[config.mk]
export PLATFORM = asap7
export DESIGN_NAME = inst_dec
export DESIGN_NICKNAME = d
export VERILOG_FILES = /design/src/rtl/isa_pkg.sv /design/src/rtl/inst_dec_comb.sv /design/src/rtl/inst_dec.sv
export SDC_FILE = /design/constraint.sdc
export NUM_CORES = 1
export LEC_CHECK = 0
export ABC_AREA = 1
export BUFFER_PORTS_ARGS = -buffer_cell BUFx4_ASAP7_75t_R
export CAP_MARGIN = 30
export CORE_AREA = 1.2 1.2 8.4 8.6
export CORNER = TC
export DETAILED_ROUTE_END_ITERATION = 10
export DIE_AREA = 0 0 9.6 9.8
export GPL_TIMING_DRIVEN = 0
export MAX_ROUTING_LAYER = M5
export PLACE_DENSITY = 0.79
export SETUP_SLACK_MARGIN = 50.0
export SYNTH_ARGS = -nofsm -noshare
export SYNTH_HDL_FRONTEND = slang
export SYNTH_SLANG_ARGS = --single-unit
[constraint.sdc]
# times in ps, capacitances in fF
create_clock -name i_clk -period 190 [get_ports i_clk]
set_input_delay 38 -clock i_clk [delete_from_list [all_inputs] [get_ports i_clk]]
set_output_delay 38 -clock i_clk [all_outputs]
set_load 5 [all_outputs]
[src/rtl/isa_pkg.sv]
// ============================================================================
// Module  : isa_pkg
// Purpose : Shared ISA definitions for the 16-bit RISC core. Holds the opcode
//           constants, the instruction field bit positions, the immediate-form
//           flag index, and the decoded-instruction bundle type.
// Ports   : none (package)
// Revision: 1.0 - initial release
// ============================================================================
`default_nettype none

package isa_pkg;

  // Opcode values, taken from inst[15:12]
  localparam logic [3:0] OP_ADD  = 4'h0;
  localparam logic [3:0] OP_SUB  = 4'h1;
  localparam logic [3:0] OP_AND  = 4'h2;
  localparam logic [3:0] OP_OR   = 4'h3;
  localparam logic [3:0] OP_XOR  = 4'h4;
  localparam logic [3:0] OP_NOT  = 4'h5;
  localparam logic [3:0] OP_SHL  = 4'h6;
  localparam logic [3:0] OP_SHR  = 4'h7;
  localparam logic [3:0] OP_ADDI = 4'h8;
  localparam logic [3:0] OP_LDI  = 4'h9;
  localparam logic [3:0] OP_LDH  = 4'hA;
  localparam logic [3:0] OP_CMP  = 4'hB;
  localparam logic [3:0] OP_LD   = 4'hC;
  localparam logic [3:0] OP_ST   = 4'hD;
  localparam logic [3:0] OP_BR   = 4'hE;
  localparam logic [3:0] OP_HALT = 4'hF;

  // Instruction field bit positions
  localparam int OP_MSB = 15;
  localparam int OP_LSB = 12;
  localparam int RD_MSB = 11;
  localparam int RD_LSB = 8;
  localparam int RA_MSB = 7;
  localparam int RA_LSB = 4;
  localparam int RB_MSB = 3;
  localparam int RB_LSB = 0;

  // Bit of the ALU op code flagging the immediate forms
  localparam int IMM_FORM = 4;

  // Full decoded-instruction bundle, registered as one unit so that every
  // output changes on the same edge.
  typedef struct packed {
    logic [4:0]  aluop;
    logic [3:0]  selA;
    logic [3:0]  selB;
    logic [3:0]  selD;
    logic [15:0] imm;
    logic        regwe;
  } dec_t;

endpackage : isa_pkg

`default_nettype wire

[src/rtl/inst_dec_comb.sv]
// ============================================================================
// Module  : inst_dec_comb
// Purpose : Purely combinational decode of a 16-bit instruction word into the
//           ALU op code, register selects, immediate and write enable.
// Ports   : i_inst [15:0] - instruction word
//           o_dec  dec_t  - decoded fields (next-state for the output register)
// Revision: 1.0 - initial release
// ============================================================================
`default_nettype none

module inst_dec_comb
  import isa_pkg::*;
(
  input  logic [15:0] i_inst,
  output dec_t        o_dec
);

  logic [3:0] w_opcode;

  assign w_opcode = i_inst[OP_MSB:OP_LSB];

  always_comb begin
    o_dec            = '0;
    o_dec.selD       = i_inst[RD_MSB:RD_LSB];
    o_dec.selA       = i_inst[RA_MSB:RA_LSB];
    o_dec.selB       = i_inst[RB_MSB:RB_LSB];
    o_dec.aluop[3:0] = w_opcode;
    o_dec.regwe      = 1'b1;

    case (w_opcode)
      OP_ADDI: begin
        o_dec.aluop[IMM_FORM] = 1'b1;
        o_dec.imm             = {{12{i_inst[3]}}, i_inst[3:0]};
      end
      OP_LDI: begin
        o_dec.aluop[IMM_FORM] = 1'b1;
        o_dec.imm             = {8'h00, i_inst[7:0]};
      end
      OP_LDH: begin
        o_dec.aluop[IMM_FORM] = 1'b1;
        o_dec.imm             = {i_inst[7:0], 8'h00};
      end
      OP_ST: begin
        o_dec.regwe = 1'b0;
      end
      OP_BR: begin
        // Branch offset: immediate form with no register write-back
        o_dec.aluop[IMM_FORM] = 1'b1;
        o_dec.imm             = {{4{i_inst[11]}}, i_inst[11:0]};
        o_dec.regwe           = 1'b0;
      end
      OP_HALT: begin
        o_dec.regwe = 1'b0;
      end
      default: ;
    endcase
  end

endmodule : inst_dec_comb

`default_nettype wire

[src/rtl/inst_dec.sv]
// ============================================================================
// Module  : inst_dec
// Purpose : Registered instruction decoder. Wraps inst_dec_comb with an
//           enable-gated, asynchronously reset output register.
// Ports   : i_clk    - clock, rising edge
//           i_rst_n  - asynchronous active-low reset
//           i_en     - decode enable (outputs load only when 1)
//           i_inst   - 16-bit instruction word
//           o_aluop  - {imm_form, opcode}
//           o_selA   - register read port A select
//           o_selB   - register read port B select
//           o_selD   - register destination select
//           o_imm    - decoded immediate
//           o_regwe  - register write enable
// Revision: 1.0 - initial release
// ============================================================================
`default_nettype none

module inst_dec
  import isa_pkg::*;
(
  input  logic        i_clk,
  input  logic        i_rst_n,
  input  logic        i_en,
  input  logic [15:0] i_inst,
  output logic [4:0]  o_aluop,
  output logic [3:0]  o_selA,
  output logic [3:0]  o_selB,
  output logic [3:0]  o_selD,
  output logic [15:0] o_imm,
  output logic        o_regwe
);

  dec_t dec_d;
  dec_t dec_q;

  inst_dec_comb u_comb (
    .i_inst (i_inst),
    .o_dec  (dec_d)
  );

  always_ff @(posedge i_clk or negedge i_rst_n) begin
    if (!i_rst_n) begin
      dec_q <= '0;
    end else if (i_en) begin
      dec_q <= dec_d;
    end
  end

  assign o_aluop = dec_q.aluop;
  assign o_selA  = dec_q.selA;
  assign o_selB  = dec_q.selB;
  assign o_selD  = dec_q.selD;
  assign o_imm   = dec_q.imm;
  assign o_regwe = dec_q.regwe;

endmodule : inst_dec

`default_nettype wire

-- Word level (Yosys, flattened, before mapping)
Cells that the tools add are included.
- bits in registers: 34
- equality and inequality tests: 6
- mux-type cells: 3
- reductions and logical operators: 2
- operator list (kind ; count):
    16-bit case mux with 4 select lines ; 1
    4-bit equality test, second input constant ; 6
    4-bit OR reduction ; 1
    3-bit OR reduction ; 1
    1-bit 2-to-1 mux ; 2

-- Depth between registers and ports, before layout
Gate-level depths: netlist (run 1).
- word-level depth: 3
- mapped depth: 6

-- Modules after synthesis
Synthesis (run 1) repeated with hierarchy kept, for this count alone.
- cell total of the unflattened synthesis: 219
- area, all modules: 30.531 µm²
- by module, submodules not included (module ; cells an instance ; seq. area each (µm²) ; times used ; area each (µm²)):
    inst_dec ; 145 ; 12.889 ; 1 ; 22.818
    inst_dec_comb ; 74 ; 0.000 ; 1 ; 7.713

-- Worst setup path after synthesis (run 1)
OpenSTA, ideal clock, no wires.
- path type: input port to flip-flop
- start point: in i_inst[13]
- end point: reg dec_q, in the netlist o_imm[11]
- data arrival time: 150.7 ps
- library setup time: 22.9 ps
- path slack: 16.4 ps
- cell stages on the path: 6
- path buffers: 1
- required time: 167.1 ps
- cells stage by stage: BUFx6f -> NOR2x2 -> INVx1 -> NOR3x1 -> NOR2x2 -> NAND2x1
- cells in the longest elaborated chain, start to end: 2
- RTL lines (element ; RTL line ; text):
    start, declared ; inst_dec.sv:25 ; input logic [15:0] i_inst,
    4-bit equality test ; inst_dec_comb.sv:30 ; case (w_opcode)
    16-bit case mux with 4 select lines * ; inst_dec_comb.sv:30 ;
    end signal, assigned ; inst_dec.sv:44 ; dec_q <= '0;
    end signal, assigned ; inst_dec.sv:46 ; dec_q <= dec_d;
    end, declared ; inst_dec.sv:35 ; dec_t dec_q;
Every way passes the cells marked *; elsewhere a longest branch is shown, timed or not.
A chain may end at the register's enable or synchronous reset.

-- Final worst setup path (run 1)
- start point: reg dec_q, in the netlist o_imm[0]
- end point: out o_imm[0]
- RTL lines (element ; RTL line ; text):
    end, declared ; inst_dec.sv:30 ; output logic [15:0] o_imm,
No word-level cell between the ends.

==> results.ini, run 1 <==
[clock_tree]
clk_latency_ps=50
cts-root-buf=BUFx2
cts_inserted_buffers=5
cts-htree-levels=2
clock_sink_count=34
path_clk_slew_ps=30
maximum_buffer_depth_of_the_clock_tree=2
cts_tree=built

[route]
drcViolationCount=0
antenna_violating_nets_post_route=0
detail_route.wirelength_um=566
wl_per_cell_um=1.50
vias_per_cell=5.42
drt_iter0_drc=30
top_layer=M5
wl_m3_um=285
m4WireLength_um=51
vias=2042
drt_pre_antenna_iters=2
detail_route.wirelength.m2_um=202

[global_routing]
globalRouteTotalUtil=0.0992
grt_overflow=0
vias_in_the_first_global_route=1915
global_route_wire_length_before_repair_um=902
grt_max_degree=35

[layout]
n_fill_cell=226
utilization=0.855
count_of_inserted_antenna_diode_cells=0
fin_nets=345
finish.instance_area_um2=42.8
area_growth_pct=60.3
final_layout_size_suffix_gt1_frac=0.452

[flow_run]
max_cap_viol_count=0

[floorplanning]
row_cnt=26
die_area_um2=94.1
ioPinCount=53
floorplan.initialDensity=0.534
area_inside_the_core_boundary_um2=50.0
die_h_um=9.80
fp.dieW_um=9.60

[worst_setup_path]
cp_data_required_time_ps=152
critPathKind=register to primary output
critical_path_arrival_ps=159
crit_path_max_fanout=2
setup.worst_path.end_class=primary output
setup.worst_path.start_class=register

[yosys]
yosysUniqueCellTypes=19
ys_seq_elements=34
synth.avg_cell_area_um2=0.138
ys_seq_area_frac=0.483
netlist_instances=193
synth.cell_area_um2=26.7
yosysWarningCount=1

[power_and_ir_drop]
power.density_nw_per_um2=11300
power.static_leakage_nw=37.6
peak_supply_drop_uv=3280
total_power_w=0.000485

[run_status]
result_of_the_run=complete, but fails checks
failed_checks=setup timing

[placement]
port-buffer-count=50
routabilityCongestion=0.589
dpl_cell_area_um2=35.7
place_worst_setup_slack_ps=-16.0
hpwl_um=402

[timing]
finalSetupViolations=22
min_period_over_period=1.04
skew_ps=0
max-slew-margin-rel=0.736
report.final.hold_viol_count=0
max_freq_mhz=5080
final_max_slew_viol_count=0
transition_time_of_the_tightest_slew_check_pin_ps=84.4
layout_min_cycle_time_ps=197
setup_slack_ps=-6.89
setup_repair_after_global_routing_missed_its_margin=yes

[worst_hold_path]
hold_path.class=input port to register

## cell type report
cell class / count / area, um^2 / share of cell area
Inverter: 44 / 2.14 / 0.0501
Tie cell: 34 / 1.49 / 0.0347
Sequential cell: 34 / 12.9 / 0.301
Clock buffer: 6 / 0.539 / 0.0126
Tap cell: 52 / 1.52 / 0.0354
Timing Repair Buffer: 93 / 10.8 / 0.251
Multi-Input combinational cell: 108 / 12.3 / 0.288
Buffer: 6 / 1.12 / 0.0262
## cells in the mapped netlist
cell type	instances	area (um^2)
BUFx2	3	0.219
BUFx6f	1	0.146
OA21x2	1	0.102
NAND2x2	3	0.437
INVx1	42	1.84
AOI21x1	13	1.52
OAI21x1	16	1.87
AND2x2	4	0.350
AO21x1	13	1.14
OR3x1	1	0.0875
TIEHIx1	1	0.0437
DFFASRHQNx1	34	12.9
NOR2x2	3	0.437
NAND2x1	21	1.84
BUFx3	2	0.175
INVx2	1	0.0583
NOR2x1	25	2.19
NOR3x1	8	1.28
INVx4	1	0.0875
## routing by layer
metal	up-vias	track usage
M5	0	0.0265
M6	0	-
M1	809	-
M4	30	0.0320
M3	118	0.149
M7	-	-
M2	1085	0.166
## kinds of logic (layout without fill, tap and decap cells)
family | count (synthesis) | count (layout) | share of synthesized area
AO/OA/AOI/OAI | 43 | 43 | 0.173
buffers and inverters | 50 | 149 | 0.0945
flip-flops | 34 | 34 | 0.483
other | 1 | 34 | 0.00164
AND/OR/NAND/NOR | 65 | 65 | 0.248
## path summary, 6_finish.rpt
kind / slack [ps] / startpoint / depth (start not counted) / end
worst max-delay path: -7 / o_imm[0] / 2 / o_imm[0]
worst min-delay path: 4 / i_inst[13] / 2 / o_aluop[1]
worst max register to register: 34 / o_imm[6] / 5 / o_imm[6]
worst min register to register: 55 / o_imm[0] / 1 / o_imm[0]
max in group asynchronous: 150 / i_rst_n / 2 / o_selB[1]
min in group asynchronous: 12 / i_rst_n / 2 / o_imm[6]
## state kept, by name, indices dropped and copies added, names as in the netlist
signal	count
o_aluop	5
o_imm	16
o_selD	4
o_selA	4
o_selB	4
o_regwe	1
## repair_timing
action,in CTS,in global routing
setup buffers,28,14
resized for setup,77,20
pin swaps,15,6
gates cloned,0,0
hold buffers,1,0
hold endpoints to repair,26,0
endpoints found under the setup margin,46,47
## placed cells by master, fill, tap and decap left out, drive strengths merged
master,Yosys,final
AO21,13,13
AOI21,13,13
BUF,6,105
NAND2,24,24
INV,44,44
OA21,1,1
DFFASRHQN,34,34
OR3,1,1
TIEHI,1,34
NOR3,8,8
OAI21,16,16
NOR2,28,28
AND2,4,4
## per-stage QoR
stage                     setup TNS, ps  cells  hold WS (ps)
final                             -52.2    377          4.15
after global routing               -249    377          1.87
after CTS                         -61.9    363          3.53
after detailed placement           -128    328          56.6
after global placement             -109    328          56.2
after floorplan                       0    226          16.8
## where the power goes
part	internal (W)	total (W)	switching (W)
Sequential	0.000168	0.000176	0.00000889
Clock	0.0000446	0.000109	0.0000648
Combinational	0.0000957	0.000199	0.000103
## worst max-delay path: stages (launching register included)
cell and delay, ps:
DFFASRHQNx1 69, INVx1 18, BUFx6f 21
(Power assumes the default switching activity.)
==> run 2: changes to the inputs <==
--- a/config.mk
+++ b/config.mk
@@ -7,14 +7,13 @@
 export LEC_CHECK = 0
 export ABC_AREA = 1
 export BUFFER_PORTS_ARGS = -buffer_cell BUFx4_ASAP7_75t_R
-export CAP_MARGIN = 30
-export CORE_AREA = 1.2 1.2 8.4 8.6
+export CORE_AREA = 1.2 1.2 8.8 9
 export CORNER = TC
 export DETAILED_ROUTE_END_ITERATION = 10
-export DIE_AREA = 0 0 9.6 9.8
+export DIE_AREA = 0 0 10 10.2
 export GPL_TIMING_DRIVEN = 0
 export MAX_ROUTING_LAYER = M5
-export PLACE_DENSITY = 0.79
+export PLACE_DENSITY = 0.75
 export SETUP_SLACK_MARGIN = 50.0
 export SYNTH_ARGS = -nofsm -noshare
 export SYNTH_HDL_FRONTEND = slang
==> constraint.sdc (replaced) <==
# times in ps, capacitances in fF
create_clock -name i_clk -period 170 [get_ports i_clk]
set_input_delay 34 -clock i_clk [delete_from_list [all_inputs] [get_ports i_clk]]
set_output_delay 34 -clock i_clk [all_outputs]
set_load 5 [all_outputs]
==> results.ini, run 2 (same netlist as run 1, synthesis figures left out) <==
[route]
drt_iter0_drc=25
drt_pre_antenna_iters=2
detail_route.wirelength_um=569
drcViolationCount=0
m4WireLength_um=44
antenna_violating_nets_post_route=0
wl_per_cell_um=1.51
detail_route.wirelength.m2_um=204
vias=2058
wl_m3_um=295
vias_per_cell=5.47

[floorplanning]
area_inside_the_core_boundary_um2=56.7
die_h_um=10.2
ioPinCount=53
row_cnt=28
floorplan.initialDensity=0.470
fp.dieW_um=10
die_area_um2=102

[worst_setup_path]
cp_data_required_time_ps=136
setup.worst_path.end_class=primary output
critical_path_arrival_ps=159
critical_path_buf_inv_count=2
crit_path_max_fanout=2
slowest_delay_ps=73
critPathKind=register to primary output
setup.worst_path.start_class=register
slowest_stage=DFFASRHQNx1
worstPathCellList=INVx2 > BUFx6f
gate_family_responsible_for_the_most_delay_along_the_worst_path=flip-flops

[global_routing]
vias_in_the_first_global_route=2015
global_route_wire_length_before_repair_um=941
grt_max_degree=35
globalRouteTotalUtil=0.0951
grt_overflow=0

[timing]
setup_total_negative_slack_ps=-590
max_freq_mhz=5190
transition_time_of_the_tightest_slew_check_pin_ps=88.4
layout_min_cycle_time_ps=193
skew_ps=0
min_period_over_period=1.13
report.final.hold_viol_count=0
max-slew-margin-rel=0.724
finalSetupViolations=34
setup_repair_after_global_routing_missed_its_margin=yes
minimum_hold_slack_ps=3.59
setup_slack_ps=-22.8
final_max_slew_viol_count=0

[clock_tree]
path_clk_slew_ps=32
cts_tree=built
cts-root-buf=BUFx2
clock_sink_count=34
cts_inserted_buffers=5
maximum_buffer_depth_of_the_clock_tree=2
clk_latency_ps=51
cts-htree-levels=2

[layout]
final_layout_size_suffix_gt1_frac=0.516
area_growth_pct=61.3
multi_input_gate_area_in_the_final_layout_um2=12.3
fin_nets=338
most_common_library_cell_in_the_layout_ignoring_fill_and_taps=BUFx6f
count_of_inserted_antenna_diode_cells=0
mostFrequentLayoutCells=39 x BUFx6f, 37 x INVx2, 34 x DFFASRHQNx1, 34 x TIEHIx1, 30 x BUFx3
area_occupied_by_registers_um2=12.9
n_fill_cell=290
number_of_flip_flops_in_the_largest_register=16

[power_and_ir_drop]
power.density_nw_per_um2=13400
peak_supply_drop_uv=3340
power.static_leakage_nw=37.8

[run_status]
failed_checks=setup timing
result_of_the_run=complete, but fails checks

[placement]
port-buffer-count=50
routabilityCongestion=0.573
hpwl_um=404

[flow_run]
max_cap_viol_count=0

[worst_hold_path]
hold_path.class=input port to async pin

[run 2: final timing paths]
check	start	end	slack [ps]	depth (start not counted)
max reg2reg	o_imm[11]	o_imm[11]	18	4
min	i_rst_n	o_imm[6]	4	2
max in group asynchronous	i_rst_n	o_aluop[2]	133	2
max	o_imm[11]	o_imm[11]	-23	2
min in group i_clk	i_inst[12]	o_aluop[0]	4	2
min reg2reg	o_imm[1]	o_imm[1]	60	1
[run 2: metal layers]
metal / part of all wire / GRT usage / up-vias
M1: - / - / 797
M2: 0.36 / 0.150 / 1121
M3: 0.52 / 0.156 / 108
M4: 0.077 / 0.0255 / 32
M5: 0.042 / 0.0234 / 0
M6: 0 / - / 0
M7: 0 / - / -
[run 2: layout make-up]
| class | count | area share |
|---|---|---|
| Tap cell | 56 | 0.0379 |
| Inverter | 44 | 0.0606 |
| Timing Repair Buffer | 86 | 0.231 |
| Clock buffer | 8 | 0.0190 |
| Sequential cell | 34 | 0.299 |
| Tie cell | 34 | 0.0345 |
| Multi-Input combinational cell | 108 | 0.287 |
| Buffer | 6 | 0.0305 |
[run 2: worst reg2reg max path, stage by stage (launching register included)]
cell	delay [ps]
DFFASRHQNx1	73
BUFx3	28
NOR2x2	11
AOI21x1	11
NAND2x1	15
[run 2: per-stage QoR]
stage               total power [W]  std cells  cell area, um^2  worst slack, ps   util
global placement           0.000371        332             36.8            -27.9  0.648
CTS                        0.000568        371             42.1            -23.3  0.743
floorplan                  0.000314        226             30.0             8.16      -
global route               0.000593        376             43.1            -29.7  0.759
finish                     0.000575        376             43.1            -22.8  0.759
detailed placement         0.000372        332             36.8            -30.3  0.648
[run 2: timing repair]
action / in CTS / in global routing
hold buffers: 2 / 0
resized for setup: 74 / 12
setup buffers: 29 / 5
setup endpoints to repair: 51 / 63
pin swaps: 22 / 9
hold endpoints to repair: 35 / 0
cloned: 0 / 0
[run 2: power breakdown]
part           internal [W]  total [W]  leakage [nW]  switching (W)
registers          0.000187   0.000200          5.50      0.0000125
clock network     0.0000797   0.000157         0.955      0.0000769
logic              0.000105   0.000219          31.3       0.000114
==> run 3: changes to the inputs <==
--- a/config.mk
+++ b/config.mk
@@ -13,7 +13,7 @@
 export DIE_AREA = 0 0 10 10.2
 export GPL_TIMING_DRIVEN = 0
 export MAX_ROUTING_LAYER = M5
-export PLACE_DENSITY = 0.75
+export PLACE_DENSITY = 0.8
 export SETUP_SLACK_MARGIN = 50.0
 export SYNTH_ARGS = -nofsm -noshare
 export SYNTH_HDL_FRONTEND = slang
==> results.ini, run 3 (same netlist as run 1, synthesis figures left out) <==
[global_routing]
globalRouteTotalUtil=0.0957
grt_overflow=0
global_route_wire_length_before_repair_um=950
vias_in_the_first_global_route=2109
grt_max_degree=35

[timing]
setup_slack_ps=-23.3
max-slew-margin-rel=0.737
max_freq_mhz=5170
transition_time_of_the_tightest_slew_check_pin_ps=84.1
final_max_slew_viol_count=0
report.final.hold_viol_count=0
finalSetupViolations=34
min_period_over_period=1.14
skew_ps=0
layout_min_cycle_time_ps=193
setup_repair_after_global_routing_missed_its_margin=yes

[power_and_ir_drop]
total_power_w=0.000550
combPwrFrac=0.413
swShare=0.379
seqPwrFrac=0.362
power.density_nw_per_um2=12600
peak_supply_drop_uv=3530
power.static_leakage_nw=39.1
power.share.clock=0.224
net-switching-power_w=0.000209
p_int_w=0.000341

[layout]
area_growth_pct=64.2
most_common_library_cell_in_the_layout_ignoring_fill_and_taps=BUFx6f
number_of_flip_flops_in_the_largest_register=16
count_of_inserted_antenna_diode_cells=0
fin_nets=346
mostFrequentLayoutCells=42 x BUFx6f, 35 x INVx2, 34 x DFFASRHQNx1, 34 x TIEHIx1, 34 x BUFx3
final_layout_size_suffix_gt1_frac=0.530
finish.instance_area_um2=43.8
utilization=0.772

[worst_hold_path]
hold_path.class=input port to async pin

[floorplanning]
floorplan.initialDensity=0.470
ioPinCount=53
die_area_um2=102
fp.dieW_um=10
row_cnt=28
area_inside_the_core_boundary_um2=56.7
die_h_um=10.2

[flow_run]
max_cap_viol_count=0

[worst_setup_path]
setup.worst_path.end_class=primary output
critPathKind=register to primary output
critical_path_arrival_ps=159
reg2regPathDepth=5
worstPathCellList=INVx2 > BUFx6f
cp_data_required_time_ps=136
slowest_delay_ps=73
setup.worst_path.start_class=register
crit_path_max_fanout=2
slowest_stage=DFFASRHQNx1

[run_status]
result_of_the_run=complete, but fails checks
failed_checks=setup timing

[route]
vias=2076
vias_per_cell=5.41
drcViolationCount=0
wl_per_cell_um=1.53
detail_route.wirelength_um=588
drt_iter0_drc=40
drt_pre_antenna_iters=3
antenna_violating_nets_post_route=0

[clock_tree]
cts_tree=built
clk_latency_ps=51
cts-root-buf=BUFx2
cts_inserted_buffers=5
cts-htree-levels=2
path_clk_slew_ps=33
clock_sink_count=34
maximum_buffer_depth_of_the_clock_tree=2

[placement]
hpwl_um=412
routabilityCongestion=0.600
dpl_cell_area_um2=36.8
port-buffer-count=50

[run 3: cell types whose count changed in the layout (fill, tap and decap cells not counted), sizes merged]
| cell | previous run | this run |
|---|---|---|
| INV | 44 | 45 |
| BUF | 100 | 107 |
[run 3: power by group through the flow]
stage | Sequential [W] | Clock [W] | Combinational [W]
floorplan | 0.000205 | 0 | 0.000110
global placement | 0.000206 | 0 | 0.000165
detailed placement | 0.000206 | 0 | 0.000166
CTS | 0.000199 | 0.000123 | 0.000209
global route | 0.000200 | 0.000132 | 0.000237
finish | 0.000199 | 0.000123 | 0.000227
[run 3: critical path: cells and delay by family, from the launching register on]
| kind | cells | cell delay [ps] |
|---|---|---|
| buffers and inverters | 2 | 33 |
| DFF | 1 | 73 |
[run 3: metal layers]
metal	track usage	wire (um)	up-vias
M7	-	0	-
M6	-	0	0
M5	0.0246	25	0
M4	0.0267	53	29
M3	0.161	305	130
M2	0.144	203	1104
M1	-	-	813
[run 3: cell type report]
class	instances	area, um^2
Fill cell	286	12.9
Sequential cell	34	12.9
Multi-Input combinational cell	108	12.5
Timing Repair Buffer	94	10.8
Inverter	44	2.58
Tap cell	56	1.63
Tie cell	34	1.49
Buffer	6	1.31
Clock buffer	7	0.510
Clock inverter	1	0.0729
[run 3: stage by stage]
stage	std cells	hold WS, ps	TNS [ps]	worst slack (ps)
after floorplan	226	12.8	0	8.16
after global placement	332	52.8	-366	-28.0
after detailed placement	332	53.2	-410	-30.6
after CTS	370	4.16	-646	-26.2
after global routing	384	2.08	-887	-31.0
final	384	3.37	-628	-23.3
[run 3: path summary, 6_finish.rpt]
| path | startpoint | end | slack, ps |
|---|---|---|---|
| setup / recovery | o_imm[1] | o_imm[1] | -23 |
| hold / removal | i_rst_n | o_imm[7] | 3 |
| setup reg to reg | o_imm[15] | o_imm[15] | 6 |
| hold reg to reg | o_regwe | o_regwe | 72 |
| max in group asynchronous | i_rst_n | o_imm[9] | 135 |
| min in group i_clk | i_en | o_selD[1] | 5 |
[run 3: timing repair]
item / in CTS / in global routing
setup buffers: 28 / 13
hold endpoints to repair: 35 / 1
pin swaps: 22 / 14
gates resized for setup: 70 / 20
endpoints found under the setup margin: 51 / 62
hold buffers: 2 / 1
